**src/rtl/muldiv_pkg.sv**
```systemverilog
// muldiv_pkg: shared constants and types for the multiply/divide unit.
// Holds op encodings, the FSM state enum, the default operand width, the
// number of CALC iterations and a small signedness helper.
// The optional divide datapath is selected by the MULDIV_DIV_EN macro.
package muldiv_pkg;
    localparam int DEF_WIDTH = 32;
    localparam int CALC_ITERS = DEF_WIDTH;

    localparam logic [1:0] OP_MULT  = 2'b00;
    localparam logic [1:0] OP_MULTU = 2'b01;
    localparam logic [1:0] OP_DIV   = 2'b10;
    localparam logic [1:0] OP_DIVU  = 2'b11;

    typedef enum logic [1:0] {
        S_IDLE = 2'd0,
        S_PREP = 2'd1,
        S_CALC = 2'd2,
        S_FIX  = 2'd3
    } state_t;

    // op[0]=0 marks the signed variants (MULT, DIV)
    function automatic logic op_signed(input logic [1:0] op);
        return ~op[0];
    endfunction
endpackage

```
**src/rtl/muldiv_if.sv**
```systemverilog
// muldiv_if: handshake and data bundle between the control unit and muldiv_unit.
// Ports: start, op, rs_val, rt_val, mthi, mtlo (control -> unit);
//        busy, done, hi, lo (unit -> control).
// Modports: master (control unit side), slave (muldiv_unit side).
interface muldiv_if #(parameter int WIDTH = muldiv_pkg::DEF_WIDTH);
    logic             start;
    logic [1:0]       op;
    logic [WIDTH-1:0] rs_val;
    logic [WIDTH-1:0] rt_val;
    logic             mthi;
    logic             mtlo;
    logic             busy;
    logic             done;
    logic [WIDTH-1:0] hi;
    logic [WIDTH-1:0] lo;

    modport master (
        output start, op, rs_val, rt_val, mthi, mtlo,
        input  busy, done, hi, lo
    );

    modport slave (
        input  start, op, rs_val, rt_val, mthi, mtlo,
        output busy, done, hi, lo
    );
endinterface

```
**src/rtl/muldiv_signfix.sv**
```systemverilog
// muldiv_signfix: combinational two's-complement negation shared by PREP and FIX.
// Ports: hi_in/lo_in (two WIDTH-bit lanes), neg_hi/neg_lo (negate each lane),
//        wide (treat {hi_in,lo_in} as one 2*WIDTH value; caller sets neg_hi=neg_lo),
//        hi_out/lo_out (results).
// PREP uses it for operand magnitudes, FIX for product/quotient/remainder signs.
module muldiv_signfix import muldiv_pkg::*; #(
    parameter int WIDTH = DEF_WIDTH
) (
    input  logic [WIDTH-1:0] hi_in,
    input  logic [WIDTH-1:0] lo_in,
    input  logic             neg_hi,
    input  logic             neg_lo,
    input  logic             wide,
    output logic [WIDTH-1:0] hi_out,
    output logic [WIDTH-1:0] lo_out
);
    // Low half of a wide negation equals the negation of the low lane alone;
    // the high half only receives the +1 carry when the low lane is zero.
    assign lo_out = neg_lo ? -lo_in : lo_in;
    assign hi_out = neg_hi ? ~hi_in + WIDTH'(wide ? (lo_in == '0) : 1'b1) : hi_in;
endmodule

```
**src/rtl/muldiv_unit.sv**
```systemverilog
// muldiv_unit: iterative MIPS multiply/divide unit owning the HI/LO registers.
// Ports: clk, reset (async, active-high), bus (muldiv_if.slave:
//        start/op/rs_val/rt_val/mthi/mtlo in, busy/done/hi/lo out).
// Sequence: IDLE -> PREP -> CALC (WIDTH cycles) -> FIX -> IDLE; done pulses
// for the cycle after FIX. Define MULDIV_DIV_EN to include DIV/DIVU; without
// it, starts with op[1]=1 are ignored.
module muldiv_unit import muldiv_pkg::*; #(
    parameter int WIDTH = DEF_WIDTH
) (
    input logic      clk,
    input logic      reset,
    muldiv_if.slave  bus
);
    localparam int CW = $clog2(WIDTH);

    state_t             state, state_nx;
    logic               sgn_r, sdiff, done_r, is_div, accept;
    logic               wide, neg_hi, neg_lo, fix_neg_hi;
    logic [2*WIDTH-1:0] acc, step;
    logic [WIDTH-1:0]   opnd, hi_r, lo_r, fx_hi, fx_lo;
    logic [WIDTH:0]     msum;
    logic [CW-1:0]      cnt;

`ifdef MULDIV_DIV_EN
    logic               div_r, rs_neg, dok;
    logic [WIDTH:0]     dsh;
    logic [WIDTH-1:0]   drem;
    assign is_div     = div_r;
    assign accept     = bus.start;
    assign fix_neg_hi = div_r ? rs_neg : sdiff;
`else
    assign is_div     = 1'b0;
    assign accept     = bus.start & ~bus.op[1];
    assign fix_neg_hi = sdiff;
`endif

    assign bus.busy = state != S_IDLE;
    assign bus.done = done_r;
    assign bus.hi   = hi_r;
    assign bus.lo   = lo_r;

    // acc holds {rs,rt} in PREP, {product} for multiply, {remainder,quotient} for divide
    assign wide   = state == S_FIX && !is_div;
    assign neg_hi = state == S_FIX ? fix_neg_hi : sgn_r & acc[2*WIDTH-1];
    assign neg_lo = state == S_FIX ? sdiff : sgn_r & acc[WIDTH-1];

    muldiv_signfix #(.WIDTH(WIDTH)) u_signfix (
        .hi_in  (acc[2*WIDTH-1:WIDTH]),
        .lo_in  (acc[WIDTH-1:0]),
        .neg_hi (neg_hi),
        .neg_lo (neg_lo),
        .wide   (wide),
        .hi_out (fx_hi),
        .lo_out (fx_lo)
    );

    // One CALC iteration: shift-add (multiplier in acc low half) or restoring divide
    always_comb begin
        msum = {1'b0, acc[2*WIDTH-1:WIDTH]} + {1'b0, (acc[0] ? opnd : {WIDTH{1'b0}})};
        step = {msum, acc[WIDTH-1:1]};
`ifdef MULDIV_DIV_EN
        dsh  = acc[2*WIDTH-1:WIDTH-1];
        dok  = dsh >= {1'b0, opnd};
        drem = dsh[WIDTH-1:0] - (dok ? opnd : {WIDTH{1'b0}});
        step = div_r ? {drem, acc[WIDTH-2:0], dok} : step;
`endif
    end

    always_comb begin
        state_nx = state;
        case (state)
            S_IDLE: state_nx = accept ? S_PREP : S_IDLE;
            S_PREP: state_nx = S_CALC;
            S_CALC: state_nx = cnt == CW'(WIDTH - 1) ? S_FIX : S_CALC;
            S_FIX:  state_nx = S_IDLE;
            default: state_nx = S_IDLE;
        endcase
    end

    always_ff @(posedge clk or posedge reset) begin
        if (reset) state <= S_IDLE;
        else state <= state_nx;
    end

    always_ff @(posedge clk or posedge reset) begin
        if (reset) begin
            acc    <= '0;
            opnd   <= '0;
            cnt    <= '0;
            sgn_r  <= 1'b0;
            sdiff  <= 1'b0;
            done_r <= 1'b0;
            hi_r   <= '0;
            lo_r   <= '0;
`ifdef MULDIV_DIV_EN
            div_r  <= 1'b0;
            rs_neg <= 1'b0;
`endif
        end else begin
            done_r <= state == S_FIX;
            case (state)
                S_IDLE: begin
                    if (accept) begin
                        acc   <= {bus.rs_val, bus.rt_val};
                        sgn_r <= op_signed(bus.op);
`ifdef MULDIV_DIV_EN
                        div_r <= bus.op[1];
`endif
                    end else begin
                        if (bus.mthi) hi_r <= bus.rs_val;
                        if (bus.mtlo) lo_r <= bus.rs_val;
                    end
                end
                S_PREP: begin
                    // multiply: opnd=|rs|, acc low=|rt|; divide: opnd=|rt|, acc low=|rs|
                    cnt   <= '0;
                    sdiff <= neg_hi ^ neg_lo;
                    opnd  <= is_div ? fx_lo : fx_hi;
                    acc   <= {{WIDTH{1'b0}}, (is_div ? fx_hi : fx_lo)};
`ifdef MULDIV_DIV_EN
                    rs_neg <= neg_hi;
`endif
                end
                S_CALC: begin
                    cnt <= cnt + CW'(1);
                    acc <= step;
                end
                S_FIX: begin
                    hi_r <= fx_hi;
                    lo_r <= fx_lo;
                end
                default: ;
            endcase
        end
    end
endmodule

```
**src/flat_wrapper.sv**
```systemverilog
// flat-port wrapper written by rule: the top's interface ports become plain ports
module muldiv_unit_flat import muldiv_pkg::*;
#(
    parameter int WIDTH = DEF_WIDTH
)
  (clk, reset, bus_start, bus_op, bus_rs_val, bus_rt_val, bus_mthi, bus_mtlo, bus_busy, bus_done, bus_hi, bus_lo);
  muldiv_if #(.WIDTH(WIDTH)) bus_i ();
  input logic clk;
  input logic reset;
  input wire logic [$bits(bus_i.start)-1:0] bus_start;
  input wire logic [$bits(bus_i.op)-1:0] bus_op;
  input wire logic [$bits(bus_i.rs_val)-1:0] bus_rs_val;
  input wire logic [$bits(bus_i.rt_val)-1:0] bus_rt_val;
  input wire logic [$bits(bus_i.mthi)-1:0] bus_mthi;
  input wire logic [$bits(bus_i.mtlo)-1:0] bus_mtlo;
  output wire logic [$bits(bus_i.busy)-1:0] bus_busy;
  output wire logic [$bits(bus_i.done)-1:0] bus_done;
  output wire logic [$bits(bus_i.hi)-1:0] bus_hi;
  output wire logic [$bits(bus_i.lo)-1:0] bus_lo;
  assign bus_i.start = bus_start;
  assign bus_i.op = bus_op;
  assign bus_i.rs_val = bus_rs_val;
  assign bus_i.rt_val = bus_rt_val;
  assign bus_i.mthi = bus_mthi;
  assign bus_i.mtlo = bus_mtlo;
  assign bus_busy = bus_i.busy;
  assign bus_done = bus_i.done;
  assign bus_hi = bus_i.hi;
  assign bus_lo = bus_i.lo;
  muldiv_unit #(.WIDTH(WIDTH)) u_core (.clk(clk), .reset(reset), .bus(bus_i));
endmodule
```
**config.mk**
```make
export PLATFORM = asap7
export DESIGN_NAME = muldiv_unit_flat
export DESIGN_NICKNAME = d
export VERILOG_FILES = /design/src/rtl/muldiv_pkg.sv /design/src/rtl/muldiv_if.sv /design/src/rtl/muldiv_signfix.sv /design/src/rtl/muldiv_unit.sv /design/src/flat_wrapper.sv
export SDC_FILE = /design/constraint.sdc
export NUM_CORES = 1
export LEC_CHECK = 0
export BUFFER_PORTS_ARGS = -buffer_cell BUFx4_ASAP7_75t_R
export CAP_MARGIN = 20
export CORE_MARGIN = 1
export CORE_UTILIZATION = 50
export CORNER = TC
export DETAILED_ROUTE_END_ITERATION = 10
export MAX_ROUTING_LAYER = M5
export PLACE_DENSITY_LB_ADDON = 0.15
export SYNTH_ARGS = -nofsm -noshare
export SYNTH_HDL_FRONTEND = slang
export SYNTH_HIERARCHICAL = 1
export SYNTH_MINIMUM_KEEP_SIZE = 0
export SYNTH_SLANG_ARGS = --single-unit
```
**constraint.sdc**
```tcl
# times in ps, capacitances in fF
create_clock -name clk -period 730 [get_ports clk]
set_clock_uncertainty 20 [all_clocks]
set_input_delay 73 -clock clk [delete_from_list [all_inputs] [get_ports clk]]
set_output_delay 73 -clock clk [all_outputs]
set_load 1 [all_outputs]
```
**asap7_excerpts/config.mk**
```make
# Some lines of asap7/config.mk
# The design's config.mk overrides what is set with ?=.
export DONT_USE_CELLS          = *x1p*_ASAP7* *xp*_ASAP7*
export DONT_USE_CELLS          += SDF* ICG*
export IO_PLACER_H             ?= M4
export IO_PLACER_V             ?= M5
export MIN_ROUTING_LAYER       ?= M2
export MIN_CLK_ROUTING_LAYER   ?= M4
export MAX_ROUTING_LAYER       ?= M7
```
**asap7_excerpts/tech.lef**
```lef
# Some lines of asap7/lef/asap7_tech_1x_201209.lef
LAYER M1
  TYPE ROUTING ;
  DIRECTION VERTICAL ;
  PITCH 0.036 ;
  WIDTH 0.018 ;
END M1
LAYER M2
  TYPE ROUTING ;
  DIRECTION HORIZONTAL ;
  WIDTH 0.018 ;
  PITCH 0.045 0.036 ;
END M2
LAYER M3
  TYPE ROUTING ;
  DIRECTION VERTICAL ;
  PITCH 0.036 ;
  WIDTH 0.018 ;
END M3
LAYER M4
  TYPE ROUTING ;
  DIRECTION HORIZONTAL ;
  PITCH 0.048 ;
  WIDTH 0.024 ;
END M4
LAYER M5
  TYPE ROUTING ;
  DIRECTION VERTICAL ;
  PITCH 0.048 ;
  WIDTH 0.024 ;
END M5
LAYER M6
  TYPE ROUTING ;
  DIRECTION HORIZONTAL ;
  PITCH 0.064 ;
  WIDTH 0.032 ;
END M6
LAYER M7
  TYPE ROUTING ;
  DIRECTION VERTICAL ;
  PITCH 0.064 ;
  WIDTH 0.032 ;
  TYPE ROUTING ;
  DIRECTION VERTICAL ;
END M7
# Some lines of asap7/lef/asap7sc7p5t_28_R_1x_220121a.lef
SITE asap7sc7p5t
  CLASS CORE ;
  SIZE 0.054 BY 0.270 ;
END asap7sc7p5t
```
**asap7_excerpts/setRC.tcl**
```tcl
# Some lines of asap7/setRC.tcl
# kohm/um and fF/um, for estimates until the routed wires are extracted.
set_layer_rc -layer M2 -resistance 4.62311E-02 -capacitance 1.84542E-01
set_layer_rc -layer M3 -resistance 3.63251E-02 -capacitance 1.53955E-01
set_layer_rc -layer M4 -resistance 2.03083E-02 -capacitance 1.89434E-01
set_layer_rc -layer M5 -resistance 1.93005E-02 -capacitance 1.71593E-01
set_layer_rc -layer M6 -resistance 1.18619E-02 -capacitance 1.76146E-01
set_layer_rc -layer M7 -resistance 1.25311E-02 -capacitance 1.47030E-01
set_wire_rc -signal -resistance 3.23151E-02 -capacitance 1.73323E-01
set_wire_rc -clock -resistance 5.13971E-02 -capacitance 1.44549E-01
```
**asap7_excerpts/cells.lib**
```liberty
/* Excerpt of the cell library that the flow read, with its values unchanged. Cells: for some kinds
   of gate, the type with the most instances after synthesis (run 1). Some cells of the worst setup
   path after synthesis (run 1) are included. Delay tables are given for some arcs of that path, cut
   to the rows and columns near its slews and loads. Of an arc's conditions, only those that set its
   delay on the path are kept. Units and nominal conditions, the same in each file, are given once.
   Everything else is left out. */
/* asap7/lib/NLDM/asap7sc7p5t_AO_RVT_TT_nldm_211120.lib.gz */
library (asap7sc7p5t_AO_RVT_TT_nldm_211120) {
  delay_model : table_lookup;
  capacitive_load_unit (1,ff);
  leakage_power_unit : "1pW";
  time_unit : "1ps";
  voltage_unit : "1V";
  input_threshold_pct_fall : 50;
  input_threshold_pct_rise : 50;
  nom_temperature : 25;
  nom_voltage : 0.7;
  output_threshold_pct_fall : 50;
  output_threshold_pct_rise : 50;
  slew_lower_threshold_pct_fall : 10;
  slew_lower_threshold_pct_rise : 10;
  slew_upper_threshold_pct_fall : 90;
  slew_upper_threshold_pct_rise : 90;
  operating_conditions (PVT_0P7V_25C) {
    process : 1;
    temperature : 25;
    voltage : 0.7;
  }
  cell (AO21x1_ASAP7_75t_R) {
    area : 0.08748;
    leakage_power () {
      value : 121.333;
    }
    pin (Y) {
      direction : output;
      function : "(A1 * A2) + (B)";
    }
    pin (A1) {
      direction : input;
      capacitance : 0.556025;
    }
    pin (A2) {
      direction : input;
      capacitance : 0.57002;
    }
    pin (B) {
      direction : input;
      capacitance : 0.570737;
    }
  }
}
/* asap7/lib/NLDM/asap7sc7p5t_INVBUF_RVT_TT_nldm_220122.lib.gz */
library (asap7sc7p5t_INVBUF_RVT_TT_nldm_211120) {
  lu_table_template (delay_template_7x7_x1) {
    variable_1 : input_net_transition;
    variable_2 : total_output_net_capacitance;
  }
  cell (BUFx3_ASAP7_75t_R) {
    area : 0.08748;
    pin (Y) {
      direction : output;
      function : "A";
      timing () {
        related_pin : "A";
        timing_sense : positive_unate;
        timing_type : combinational;
        cell_fall (delay_template_7x7_x1) {
          index_1 ("5, 10, 20");
          index_2 ("5.76, 11.52");
          values ( \
            "22.6254, 29.2754", \
            "24.3236, 30.9962", \
            "27.9728, 34.4761" \
          );
        }
      }
    }
    pin (A) {
      direction : input;
      capacitance : 0.62959;
    }
  }
  cell (INVx1_ASAP7_75t_R) {
    area : 0.04374;
    leakage_power () {
      value : 51.1588;
    }
    pin (Y) {
      direction : output;
      function : "!A";
    }
    pin (A) {
      direction : input;
      capacitance : 0.619928;
    }
  }
}
/* asap7/lib/NLDM/asap7sc7p5t_OA_RVT_TT_nldm_211120.lib.gz */
library (asap7sc7p5t_OA_RVT_TT_nldm_211120) {
  lu_table_template (delay_template_7x7_x1) {
    variable_1 : input_net_transition;
    variable_2 : total_output_net_capacitance;
  }
  cell (OA211x2_ASAP7_75t_R) {
    area : 0.11664;
    pin (Y) {
      direction : output;
      function : "(A1 * B * C) + (A2 * B * C)";
      timing () {
        related_pin : "C";
        timing_sense : positive_unate;
        timing_type : combinational;
        when : "(A1 * !A2 * B)";
        cell_rise (delay_template_7x7_x1) {
          index_1 ("10, 20");
          index_2 ("1.44, 2.88");
          values ( \
            "28.2983, 32.4518", \
            "30.1584, 34.3029" \
          );
        }
      }
    }
    pin (A1) {
      direction : input;
      capacitance : 0.488092;
    }
    pin (A2) {
      direction : input;
      capacitance : 0.516908;
    }
    pin (B) {
      direction : input;
      capacitance : 0.393812;
    }
    pin (C) {
      direction : input;
      capacitance : 0.404454;
    }
  }
  cell (OA21x2_ASAP7_75t_R) {
    area : 0.10206;
    leakage_power () {
      value : 177.822;
    }
    pin (Y) {
      direction : output;
      function : "(A1 * B) + (A2 * B)";
    }
    pin (A1) {
      direction : input;
      capacitance : 0.554684;
    }
    pin (A2) {
      direction : input;
      capacitance : 0.584891;
    }
    pin (B) {
      direction : input;
      capacitance : 0.572654;
    }
  }
}
/* asap7/lib/NLDM/asap7sc7p5t_SEQ_RVT_TT_nldm_220123.lib */
library (asap7sc7p5t_SEQ_RVT_TT_nldm_220123) {
  lu_table_template (delay_template_7x7) {
    variable_1 : input_net_transition;
    variable_2 : total_output_net_capacitance;
  }
  cell (DFFASRHQNx1_ASAP7_75t_R) {
    area : 0.37908;
    leakage_power () {
      value : 288.555;
    }
    pin (QN) {
      direction : output;
      function : "IQN";
      timing () {
        related_pin : "CLK";
        timing_sense : non_unate;
        timing_type : rising_edge;
        cell_fall (delay_template_7x7) {
          index_1 ("5, 10");
          index_2 ("0.72, 1.44, 2.88");
          values ( \
            "52.3163, 58.133, 67.2161", \
            "54.0278, 59.8579, 68.9454" \
          );
        }
      }
    }
    pin (CLK) {
      direction : input;
      capacitance : 0.462899;
    }
    pin (D) {
      direction : input;
      capacitance : 0.561679;
    }
    pin (RESETN) {
      direction : input;
      capacitance : 0.73979;
    }
    pin (SETN) {
      direction : input;
      capacitance : 1.07945;
    }
    ff (IQN,IQNN) {
      clear : "!SETN";
      clocked_on : "CLK";
      next_state : "!D";
      preset : "!RESETN";
    }
  }
}
/* asap7/lib/NLDM/asap7sc7p5t_SIMPLE_RVT_TT_nldm_211120.lib.gz */
library (asap7sc7p5t_SIMPLE_RVT_TT_nldm_211120) {
  lu_table_template (delay_template_7x7_x1) {
    variable_1 : input_net_transition;
    variable_2 : total_output_net_capacitance;
  }
  cell (NAND2x1_ASAP7_75t_R) {
    area : 0.08748;
    leakage_power () {
      value : 91.2355;
    }
    pin (Y) {
      direction : output;
      function : "(!A) + (!B)";
    }
    pin (A) {
      direction : input;
      capacitance : 0.990183;
    }
    pin (B) {
      direction : input;
      capacitance : 0.990331;
    }
  }
  cell (NAND3x1_ASAP7_75t_R) {
    area : 0.16038;
    pin (Y) {
      direction : output;
      function : "(!A) + (!B) + (!C)";
      timing () {
        related_pin : "B";
        timing_sense : negative_unate;
        timing_type : combinational;
        cell_rise (delay_template_7x7_x1) {
          index_1 ("10, 20");
          index_2 ("0.72, 1.44, 2.88");
          values ( \
            "13.9522, 16.9927, 22.8846", \
            "17.5412, 20.597, 26.4551" \
          );
        }
      }
    }
    pin (A) {
      direction : input;
      capacitance : 1.29358;
    }
    pin (B) {
      direction : input;
      capacitance : 1.26033;
    }
    pin (C) {
      direction : input;
      capacitance : 1.208;
    }
  }
}
```
# --- The excerpt's cells in the synthesized netlist (run 1) ---
synth_cell_usage:
  columns: ["cell", "count", "area_um2"]
  rows:
  - ["INVx1", 199, 8.704]
  - ["NAND2x1", 197, 17.234]
  - ["DFFASRHQNx1", 170, 64.444]
  - ["OA21x2", 170, 17.350]
  - ["AO21x1", 145, 12.685]
  - ["OA211x2", 77, 8.981]
  - ["BUFx3", 8, 0.700]
  - ["NAND3x1", 6, 0.962]
  - ["other types (36)", 785, 89.973]
  - ["total", 1757, 221.033]

# --- Worst setup path after synthesis (run 1), arc by arc ---
# Ideal clock, no wire load.
synth_launch:
  path_type: "reg-to-reg"
  launch_clk_at_ps: 0.0
synth_path_arcs:
  columns: ["cell", "arc", "edge_in_out", "in_slew_ps", "load_cap_fF", "cell_delay_ps", "t_out_ps"]
  rows:
  - ["DFFASRHQNx1", "CLK->QN", "rise->fall", 0.0, 1.20, 54.5, 54.5]
  - ["BUFx6f", "A->Y", "fall->fall", 25.6, 6.23, 25.5, 80.0]
  - ["BUFx6f", "A->Y", "fall->fall", 12.2, 9.94, 23.4, 103.4]
  - ["BUFx3", "A->Y", "fall->fall", 16.0, 6.61, 27.5, 130.9]
  - ["BUFx3", "A->Y", "fall->fall", 19.4, 6.45, 28.5, 159.4]
  - ["BUFx2", "A->Y", "fall->fall", 19.1, 6.25, 32.5, 191.9]
  - ["BUFx2", "A->Y", "fall->fall", 25.3, 7.81, 37.3, 229.2]
  - ["NOR2x1", "B->Y", "fall->rise", 30.5, 1.49, 18.5, 247.7]
  - ["FAx1", "CI->CON", "rise->fall", 22.9, 2.49, 30.3, 278.0]
  - ["AO221x1", "B1->Y", "fall->fall", 47.4, 0.91, 39.0, 317.1]
  - ["OA221x2", "A2->Y", "fall->fall", 14.0, 2.44, 41.6, 358.7]
  - ["OR3x1", "A->Y", "fall->fall", 17.1, 0.59, 28.2, 386.9]
  - ["AND3x1", "A->Y", "fall->fall", 11.1, 1.10, 17.4, 404.2]
  - ["OR4x1", "A->Y", "fall->fall", 10.7, 0.40, 30.9, 435.1]
  - ["OA211x2", "C->Y", "fall->fall", 11.7, 1.46, 39.3, 474.4]
  - ["OA211x2", "A1->Y", "fall->fall", 15.7, 1.70, 34.9, 509.4]
  - ["NAND3x1", "B->Y", "fall->rise", 16.5, 0.40, 14.9, 524.3]
  - ["OA211x2", "C->Y", "rise->rise", 16.6, 0.56, 27.0, 551.3]
synth_capture:
  arrival_time_ps: 551.3
  required_ps: 690.4
  setup_slack_ps: 139.1

==> flow_summary_export.csv, run 1 <==
group,metric,value,unit
power,pwr_density_cell,12200,mW/mm^2
clock_network,cts_resized,0,
yosys,syn-cell-area,221,sq um
route,routedWlPerCell,2.78,um
floorplan,die_h,23.0,um
global_route,grt_pass1_vias,15321,
hold_path,hp-class,"input pin to flop",
layout,drive_gt1_frac,0.390,
floorplan,die_x,23.0,um
worst_setup_path,cp-start-kind,"flop",
place,io_buffers,136,
yosys,synth.distinct_cells,44,
yosys,synthArstFlopShare,1.00,
yosys,yosys_warnings,34,
clock_network,clk_latency,93,ps
route,drt-m2-wl,2230,um
sta,setup_viol,0,
clock_network,cts_inserted_buffers,17,
route,ant_nets,0,
route,wl_m4,603,um
sta,max_freq,1710,MHz
clock_network,cts_max_path_buffers,2,
clock_network,htreeDepth,4,
route,drcViolationCount,0,
route,num_vias,17456,
sta,maxSlewHeadroom,0.266,
sta,fin_ws,145,ps
yosys,ys_seq_area_frac,0.292,
floorplan,core,436,sq um
layout,finalNetCount,2051,
worst_setup_path,path_delay_family,"buffers and inverters",
sta,finalMaxSlewViolations,0,
status,status,"finished, final reports clean",
yosys,synth-compound-area-share,0.287,
floorplan,pin_count,137,
yosys,synth-main-ff-cell,"DFFASRHQNx1",
worst_setup_path,worstSetupPathType,"flop to flop",
floorplan,start_util,0.507,
yosys,post_synth_and_or_nand_nor_area_fraction,0.219,
worst_setup_path,cp_cell_sequence,"OR2x2, INVx2, BUFx3, OR3x1, OAI21x1, BUFx3, AO21x1, OR5x1, OA211x2, AO21x1, OA21x2",
sta,finalSetupTns,0,ps
route,wl_m3,2950,um
clock_network,clk_pin_slew,19,ps
worst_setup_path,path_max_fanout,71,
clock_network,clockRootBuffer,"BUFx4",
layout,n_antenna_cell,0,
route,drtPass1Iterations,4,
yosys,ys_ff_latch,170,
global_route,grt_pass1_wl,8870,um
sta,fin_crit,585,ps
global_route,track_usage,0.175,
global_route,grt_max_degree,123,
sta,hold_viol_final,0,
worst_setup_path,slowest_delay,94,ps
route,drt-total-wl,5960,um
sta,period_share,0.802,
floorplan,die-area,530,sq um
power,leakage,0.173,uW
worst_setup_path,required,793,ps
clock_network,tritoncts,"built",
global_route,grt-ovfl-total,0,
worst_setup_path,path_buf_inv,3,
yosys,synth_comb_area_leader,"compound AO/OA/AOI/OAI gates",
sta,tightest_slew,235,ps
place,hpwl,4250,um
worst_setup_path,cp-end-kind,"flop",
floorplan,rows,77,
layout,nFillCells,2423,
yosys,synthAdderAreaFrac,0.0134,
route,drt_iter0_drc,506,
layout,finish.utilization,0.563,
power,ir_worst_vdd,3840,uV
yosys,synthXorXnorAreaFrac,0.103,
yosys,postSynthCellCount,1757,
clock_network,cts_sinks,170,
route,via_per_inst,8.14,
worst_setup_path,cp_slowest_cell,"DFFASRHQNx1",
yosys,avgSynthCellArea,0.126,sq um
place,place_ws,157,ps
place,place_congestion,0.685,
sta,rsz0062_at_grt,"no",
run,cap_violations,0,
layout,area_growth,10.9,%
worst_setup_path,arrival,648,ps
cells in the mapped netlist, types with 2 or more instances:
cell | count | area [sq um]
DFFASRHQNx1 | 170 | 64.4
AND2x2 | 64 | 5.60
BUFx2 | 120 | 8.75
BUFx3 | 8 | 0.700
OR4x1 | 36 | 3.67
AOI211x1 | 3 | 0.525
BUFx6f | 3 | 0.437
AO32x1 | 24 | 2.80
AND4x1 | 5 | 0.510
NOR3x1 | 3 | 0.481
MAJx2 | 21 | 2.76
OA211x2 | 77 | 8.98
OR3x1 | 77 | 6.74
AOI21x1 | 12 | 1.40
AND3x1 | 25 | 2.19
AO21x1 | 145 | 12.7
INVx1 | 199 | 8.70
XNOR2x1 | 5 | 0.875
INVx2 | 4 | 0.233
AOI22x1 | 3 | 0.437
OA31x2 | 29 | 6.34
XOR2x2 | 67 | 10.7
OR5x1 | 14 | 1.63
OA22x2 | 8 | 1.17
AO222x2 | 2 | 0.350
AO22x1 | 2 | 0.262
NAND3x1 | 6 | 0.962
OR2x2 | 55 | 4.81
AO211x2 | 4 | 0.933
OAI22x1 | 6 | 0.875
AO31x2 | 5 | 1.17
OAI21x1 | 49 | 5.72
NAND2x1 | 197 | 17.2
AO221x1 | 13 | 1.90
XNOR2x2 | 69 | 11.1
OA21x2 | 170 | 17.4
NOR2x1 | 50 | 4.37
worst reg2reg max path: stages (launching register included):
cell         delay [ps]
DFFASRHQNx1          94
OR2x2                61
INVx2                19
BUFx3                87
OR3x1                55
OAI21x1              18
BUFx3                48
AO21x1               41
OR5x1                47
OA211x2              41
AO21x1               23
OA21x2               24
placed cells by master (no fill, tap or decap), types with 6 or more instances in the layout:
| master | count |
|---|---|
| AND2x2 | 64 |
| AND3x1 | 25 |
| AO21x1 | 145 |
| AO221x1 | 13 |
| AO32x1 | 24 |
| AOI21x1 | 12 |
| BUFx10 | 19 |
| BUFx2 | 10 |
| BUFx3 | 15 |
| BUFx4 | 137 |
| DFFASRHQNx1 | 170 |
| INVx1 | 196 |
| INVx2 | 6 |
| MAJx2 | 21 |
| NAND2x1 | 197 |
| NAND3x1 | 6 |
| NOR2x1 | 50 |
| OA211x2 | 77 |
| OA21x2 | 170 |
| OA22x2 | 8 |
| OA31x2 | 29 |
| OAI21x1 | 49 |
| OAI22x1 | 6 |
| OR2x2 | 55 |
| OR3x1 | 77 |
| OR4x1 | 36 |
| OR5x1 | 14 |
| TIEHIx1 | 170 |
| XNOR2x2 | 69 |
| XOR2x2 | 67 |
area by class of cell:
class | instances | area [sq um] | share of cell area
tie | 170 | 7.44 | 0.0303
inverter | 203 | 9.01 | 0.0368
clock inverter | 10 | 1.21 | 0.00494
clock buffer | 21 | 4.02 | 0.0164
timing repair buffer | 166 | 17.1 | 0.0696
tap | 154 | 4.49 | 0.0183
sequential | 170 | 64.4 | 0.263
multi-input combinational | 1251 | 137 | 0.561
metal layers:
layer	part of all wire	global-route usage
M2	0.38	0.319
M3	0.50	0.271
M4	0.10	0.0344
M5	0.028	0.0312
M6	0	-
M7	0	-
worst paths after layout:
| path | start | depth (start not counted) | slack (ps) | end |
|---|---|---|---|---|
| max reg2reg | u_core/state[1] | 11 | 145 | u_core/bus.hi[24] |
| max in group asynchronous | reset | 6 | 434 | u_core/acc[34] |
| min in group asynchronous | reset | 4 | 18 | u_core/bus.hi[12] |
| max | u_core/state[1] | 11 | 145 | u_core/bus.hi[24] |
| min | bus_rt_val[31] | 4 | 15 | u_core/acc[31] |
| min reg2reg | u_core/acc[1] | 1 | 39 | u_core/acc[1] |
registers in the layout, indices dropped and copies added, names as in the netlist:
| register | count |
|---|---|
| u_core/opnd | 32 |
| u_core/fix_neg_hi | 1 |
| u_core/cnt | 5 |
| u_core/bus.hi | 32 |
| u_core/sgn_r | 1 |
| u_core/acc | 64 |
| u_core/bus.done | 1 |
| u_core/state | 2 |
| u_core/bus.lo | 32 |
report_power, final:
part	switching (uW)	internal [uW]
Clock	120	121
Combinational	976	1070
Sequential	201	492
repair_timing:
item / in CTS / in global routing
hold buffers: 7 / 2
setup buffers: 0 / 0
endpoints found under the hold margin: 53 / 2
through the flow:
stage	hold slack, ps	instances	total power [uW]	cell area, sq um
after global placement	39.1	2104	2710	239
after floorplan	37.3	1926	2450	228
after global routing	5.57	2145	3080	245
final	14.5	2145	2980	245
after detailed placement	39.7	2104	2720	239
after CTS	0.654	2142	2970	245
cells by family after synthesis:
group / Yosys count
AOI/OAI and AO/OA: 555
and+or+nand+nor: 533
buffers and inverters: 335
DFF: 170
xor gates and xnor gates: 141
adders and majority gates: 22
other: 1
(Power assumes the default switching activity.)
==> run 2: changes to the inputs <==
- ABC_AREA: default -> 1
- clock period: 730 -> 600 ps (I/O delays scaled with it)
==> run 2 against run 1 <==
  * Power grew 8.3%
  * Register-to-register slack lost 31 ps
  * Critical path type unchanged
  * First-iteration DRC count shrank 31%
  * Combinational power grew 9%
  * Maximum frequency grew 20%
  * Setup slack lost 31 ps
  * Highest routed layer unchanged
==> flow_summary_export.csv, run 2 <==
group,metric,value,unit
status,status,"finished, final reports clean",
route,ant_nets,0,
floorplan,die_x,22.7,um
worst_setup_path,worstSetupPathType,"flop to flop",
place,hpwl,4160,um
layout,largest_reg_flops,64,
route,drcViolationCount,0,
sta,period_share,0.810,
clock_network,cts_max_path_buffers,2,
power,ir_worst_vdd,3520,uV
yosys,ys_seq_area_frac,0.301,
route,num_vias,16466,
run,cap_violations,0,
sta,fin_crit,486,ps
yosys,synth.distinct_cells,41,
clock_network,cts_setup_buffers,0,
layout,final_common_cell,"AO21x1",
place,dpl.cell_count,2185,
worst_setup_path,path_max_fanout,43,
clock_network,ctsHoldBuffers,56,
worst_setup_path,r2r_slack,114,ps
worst_setup_path,required,650,ps
clock_network,cts_sinks,170,
place,place_congestion,0.679,
clock_network,htreeDepth,4,
layout,nFillCells,2344,
layout,drive_gt1_frac,0.250,
hold_path,hp-class,"input pin to flop",
clock_network,clk_pin_slew,17,ps
route,drtPass1Iterations,4,
yosys,yosys_warnings,34,
yosys,synthTopCellsByArea,"DFFASRHQNx1 (30%), AO21x1 (11%), NOR2x1 (9.8%)",
clock_network,tritoncts,"built",
layout,area_growth,14.6,%
yosys,synthArstFlopShare,1.00,
route,drt_iter0_drc,351,
global_route,track_usage,0.170,
yosys,synth_top_area_frac,0.301,
clock_network,clockRootBuffer,"BUFx4",
layout,finish.utilization,0.579,
sta,tightest_slew,281,ps
global_route,grt_pass1_vias,14561,
sta,setup_viol,0,
route,routedWlPerCell,2.40,um
floorplan,start_util,0.506,
worst_setup_path,cp-start-kind,"flop",
floorplan,core,423,sq um
sta,maxSlewHeadroom,0.122,
sta,hold_viol_final,0,
hold_path,holdPathStages,4,
power,pwr_density_cell,13200,mW/mm^2
hold_path,worstHoldStart,"bus_rs_val[13]",
sta,rsz0062_at_grt,"no",
sta,max_freq,2060,MHz
layout,postLayoutCellArea,245,sq um
floorplan,rows,76,
global_route,grt_max_degree,101,
floorplan,die-area,515,sq um
yosys,yosys-top-cells-count,"AO21x1 (280), INVx1 (277), NOR2x1 (240), DFFASRHQNx1 (170), NAND2x1 (154)",
worst_setup_path,r2r_cells,12,
layout,largest_register,"u_core/acc",
floorplan,die_h,22.7,um
layout,post_layout_nonfiller_instances,2276,
layout,final_cell_mix,"AO21x1 (280), INVx1 (276), NOR2x1 (240)",
clock_network,cts_inserted_buffers,17,
yosys,yosysTopAreaCell,"DFFASRHQNx1",
route,drt-total-wl,5470,um
power,leakage,0.170,uW
layout,finalNetCount,2185,
global_route,grt-ovfl-total,0,
sta,finalMaxSlewViolations,0,
yosys,postSynthCellCount,1781,
floorplan,pin_count,137,
yosys,synth-main-ff-cell,"DFFASRHQNx1",
global_route,grt_pass1_wl,8280,um
clock_network,clk_latency,93,ps
worst_setup_path,cp-end-kind,"flop",
yosys,syn-cell-area,214,sq um
clock_network,cts_resized,0,
hold_path,min_to,"u_core/acc[45]",
route,via_per_inst,7.23,
place,io_buffers,136,
worst_setup_path,r2r-end,"u_core/acc[58]",
power,totalPowerFinal,3230,uW
sta,finalSetupTns,0,ps
layout,n_antenna_cell,0,
worst_setup_path,reg2reg_from,"u_core/acc[0]",
worst_setup_path,arrival,537,ps
place,place_area,236,sq um
yosys,yosysMostFrequentCell,"AO21x1",
yosys,ys_ff_latch,170,
yosys,avgSynthCellArea,0.120,sq um
[run 2: cell types whose count changed after synthesis, sizes merged, moves of 49 or more]
cell   previous run  this run
NOR2             50       258
XNOR2            74        13
AO21            145       280
OAI21            49        98
INV             203       281
OA21            170        47
OA211            77         1
OR3              77         8
AOI21            12        81
BUF             132        72
[run 2: cell families (layout without fill, tap and decap cells)]
group,count (synthesis),after routing,share of synthesized area
AND/OR/NAND/NOR,582,582,0.256
AO/OA/AOI/OAI,560,560,0.269
buffers and inverters,353,527,0.0861
flip-flops,170,170,0.301
XOR/XNOR,114,114,0.0858
adder cells (fa/ha/maj),1,1,0.000954
other,1,170,0.000204
[run 2: report_power, final]
group / switching [uW] / internal [uW]
clock network: 132 / 161
logic: 1240 / 990
registers: 138 / 572
total: 1510 / 1720
[run 2: critical path, cell delays in order, from the launching register on]
cell and delay (ps):
DFFASRHQNx1 64, BUFx6f 44, NOR2x1 66, XOR2x2 52, NAND2x1 26, INVx1 15
NAND2x1 24, INVx1 21, NAND2x1 23, OAI21x1 17, NOR3x1 17, OAI21x1 12
AOI21x1 16
[run 2: metal layers]
metal  global-route usage  vias up  routed length, um
M1                      -     6176                  -
M2                  0.311     9167               2110
M3                  0.265     1023               2730
M4                 0.0308      100                496
M5                 0.0294        0                132
M6                      -        0                  0
M7                      -        -                  0
[run 2: worst max-delay path by stage]
stage	startpoint	to	slack, ps	cells past startpoint
after detailed placement	u_core/state[0]	u_core/acc[3]	113	10
final	u_core/acc[0]	u_core/acc[58]	114	12
after global placement	u_core/state[0]	u_core/acc[3]	122	10
after CTS	u_core/state[0]	u_core/acc[3]	108	10
after global routing	u_core/state[0]	u_core/acc[3]	97	10
after floorplan	reset	u_core/acc[0]	57	1
[run 2: per-stage QoR]
step / hold slack, ps / setup slack (ps)
floorplan: 42.2 / 56.7
global placement: 44.5 / 122
detailed placement: 45.2 / 113
CTS: 0.658 / 108
global route: 1.33 / 96.6
finish: 5.24 / 114
[run 2: area by class of cell]
cell class / count / area, sq um / area share
clock buffer: 26 / 4.69 / 0.0191
timing repair buffer: 216 / 20.3 / 0.0829
tie: 170 / 7.44 / 0.0303
sequential: 170 / 64.4 / 0.263
tap: 152 / 4.43 / 0.0181
multi-input combinational: 1257 / 131 / 0.535
clock inverter: 4 / 0.365 / 0.00149
inverter: 281 / 12.4 / 0.0505
==> run 3: changes to the inputs <==
- clock period: 600 -> 480 ps (I/O delays scaled with it)
==> run 3 against run 2 <==
  * Routed wire length shrank 0.53%
  * Critical path type unchanged
  * Hold slack gained 2.9 ps
  * Critical endpoint is now u_core/acc[62]
  * Clock power grew 24%
==> flow_summary_export.csv, run 3 (synthesized netlist as in run 2, its figures left out) <==
group,metric,value,unit
sta,whs,8.12,ps
route,drtPass1Iterations,4,
floorplan,die_h,22.7,um
clock_network,cts_resized,0,
clock_network,htreeDepth,4,
sta,rsz0062_at_grt,"no",
floorplan,rows,76,
power,clockPowerShare,0.089,
clock_network,cts_sinks,170,
place,io_buffers,136,
worst_setup_path,cp-end-kind,"flop",
layout,final_common_cell,"AO21x1",
power,ir_worst_vdd,4460,uV
layout,largest_register,"u_core/acc",
power,pwr_density_cell,16300,mW/mm^2
layout,nFillCells,2321,
sta,tightest_slew,222,ps
sta,finalMaxSlewViolations,0,
floorplan,pin_count,137,
global_route,grt_pass1_wl,8260,um
floorplan,start_util,0.506,
clock_network,clockRootBuffer,"BUFx4",
layout,n_antenna_cell,0,
clock_network,cts_setup_buffers,0,
clock_network,cts_max_path_buffers,2,
place,hpwl,4130,um
hold_path,hp-class,"input pin to flop",
power,seqPwrFrac,0.219,
clock_network,cts_inserted_buffers,17,
floorplan,die-area,515,sq um
floorplan,die_x,22.7,um
place,place_congestion,0.661,
clock_network,clk_latency,93,ps
run,cap_violations,0,
worst_setup_path,path_common_cell,"NAND2x1",
status,status,"finished, final reports clean",
clock_network,tritoncts,"built",
worst_setup_path,r2r_cells,12,
worst_setup_path,cp-start-kind,"flop",
global_route,track_usage,0.169,
worst_setup_path,cp-startpoint,"u_core/acc[0]",
worst_setup_path,slowest_delay,76,ps
route,routedWlPerCell,2.33,um
sta,period_share,0.968,
sta,finalSetupTns,0,ps
sta,hold_viol_final,0,
clock_network,clk_pin_slew,18,ps
floorplan,core,423,sq um
sta,max_freq,2150,MHz
layout,finalNetCount,2246,
worst_setup_path,cp_cell_sequence,"BUFx6f, NOR2x1, XOR2x2, NAND2x1, INVx1, NAND2x1, NOR2x1, NAND2x1, AOI21x1, NOR3x1, OAI21x1, AOI21x1",
layout,largest_reg_flops,64,
power,p_int,2150,uW
power,swShare,0.472,
route,drt_iter0_drc,344,
route,drt-total-wl,5440,um
layout,final_cell_mix,"AO21x1 (280), INVx1 (275), NOR2x1 (240)",
worst_setup_path,r2r_slack,15,ps
worst_setup_path,r2r-end,"u_core/acc[62]",
worst_setup_path,arrival,516,ps
worst_setup_path,path_max_fanout,28,
worst_setup_path,cp_slowest_cell,"DFFASRHQNx1",
sta,fin_crit,465,ps
worst_setup_path,timing.critical_path.to,"u_core/acc[62]",
layout,drive_gt1_frac,0.272,
route,num_vias,16712,
sta,maxSlewHeadroom,0.307,
layout,area_growth,16.8,%
power,p_sw,1920,uW
power,pwr-share-comb,0.692,
sta,setup_viol,0,
worst_setup_path,reg2reg_from,"u_core/acc[0]",
worst_setup_path,required,531,ps
clock_network,ctsHoldBuffers,112,
worst_setup_path,worstSetupPathType,"flop to flop",
power,leakage,0.175,uW
route,ant_nets,0,
route,via_per_inst,7.15,
route,drcViolationCount,0,
global_route,grt-ovfl-total,0,
global_route,grt_pass1_vias,14950,
global_route,grt_max_degree,101,
run 3: area by class of cell:
type / count / area (sq um) / share of cell area
multi-input combinational: 1257 / 131 / 0.524
sequential: 170 / 64.4 / 0.258
timing repair buffer: 277 / 24.9 / 0.0998
inverter: 281 / 12.4 / 0.0496
tie: 170 / 7.44 / 0.0297
tap: 152 / 4.43 / 0.0177
clock buffer: 20 / 3.95 / 0.0158
clock inverter: 11 / 1.27 / 0.00507
run 3: metal layers:
layer,vias up,wire length [um],GRT usage
M7,-,0,-
M6,0,0,-
M5,0,127,0.0327
M4,103,521,0.0277
M3,1033,2750,0.267
M2,9277,2050,0.303
M1,6299,-,-
run 3: worst min path at each step:
stage / start / cells after the start / slack (ps) / to
after floorplan: bus_op[0] / 2 / 38 / u_core/sgn_r
after global placement: u_core/acc[34] / 1 / 45 / u_core/acc[34]
after detailed placement: u_core/acc[34] / 1 / 45 / u_core/acc[34]
after CTS: bus_rs_val[7] / 5 / 0.2 / u_core/acc[39]
after global routing: bus_rs_val[17] / 5 / 0.06 / u_core/acc[49]
final: bus_rs_val[23] / 5 / 8 / u_core/acc[55]
run 3: worst max-delay path: cells and delay by family (launching register included):
kind / cells / cell delay, ps
buf+inv: 2 / 50
simple gates: 6 / 167
xor+xnor: 1 / 49
compound gates: 3 / 45
flops: 1 / 76
run 3: through the flow:
step                      utilization  cell area [sq um]  power, uW  cells  setup slack (ps)
after floorplan                     -                221       3230   1950              7.44
after global placement          0.558                236       3650   2192              39.4
after detailed placement        0.558                236       3670   2192              33.9
after CTS                       0.590                250       4050   2335              31.2
after global routing            0.591                250       4200   2338              8.35
final                           0.591                250       4060   2338              15.3
run 3: power by group through the flow:
stage                     Combinational (uW)  Sequential, uW  Clock (uW)
after CTS                               2800             887         366
after floorplan                         2360             869           0
after detailed placement                2770             895           0
after global routing                    2920             900         380
after global placement                  2760             895           0
final                                   2810             888         363
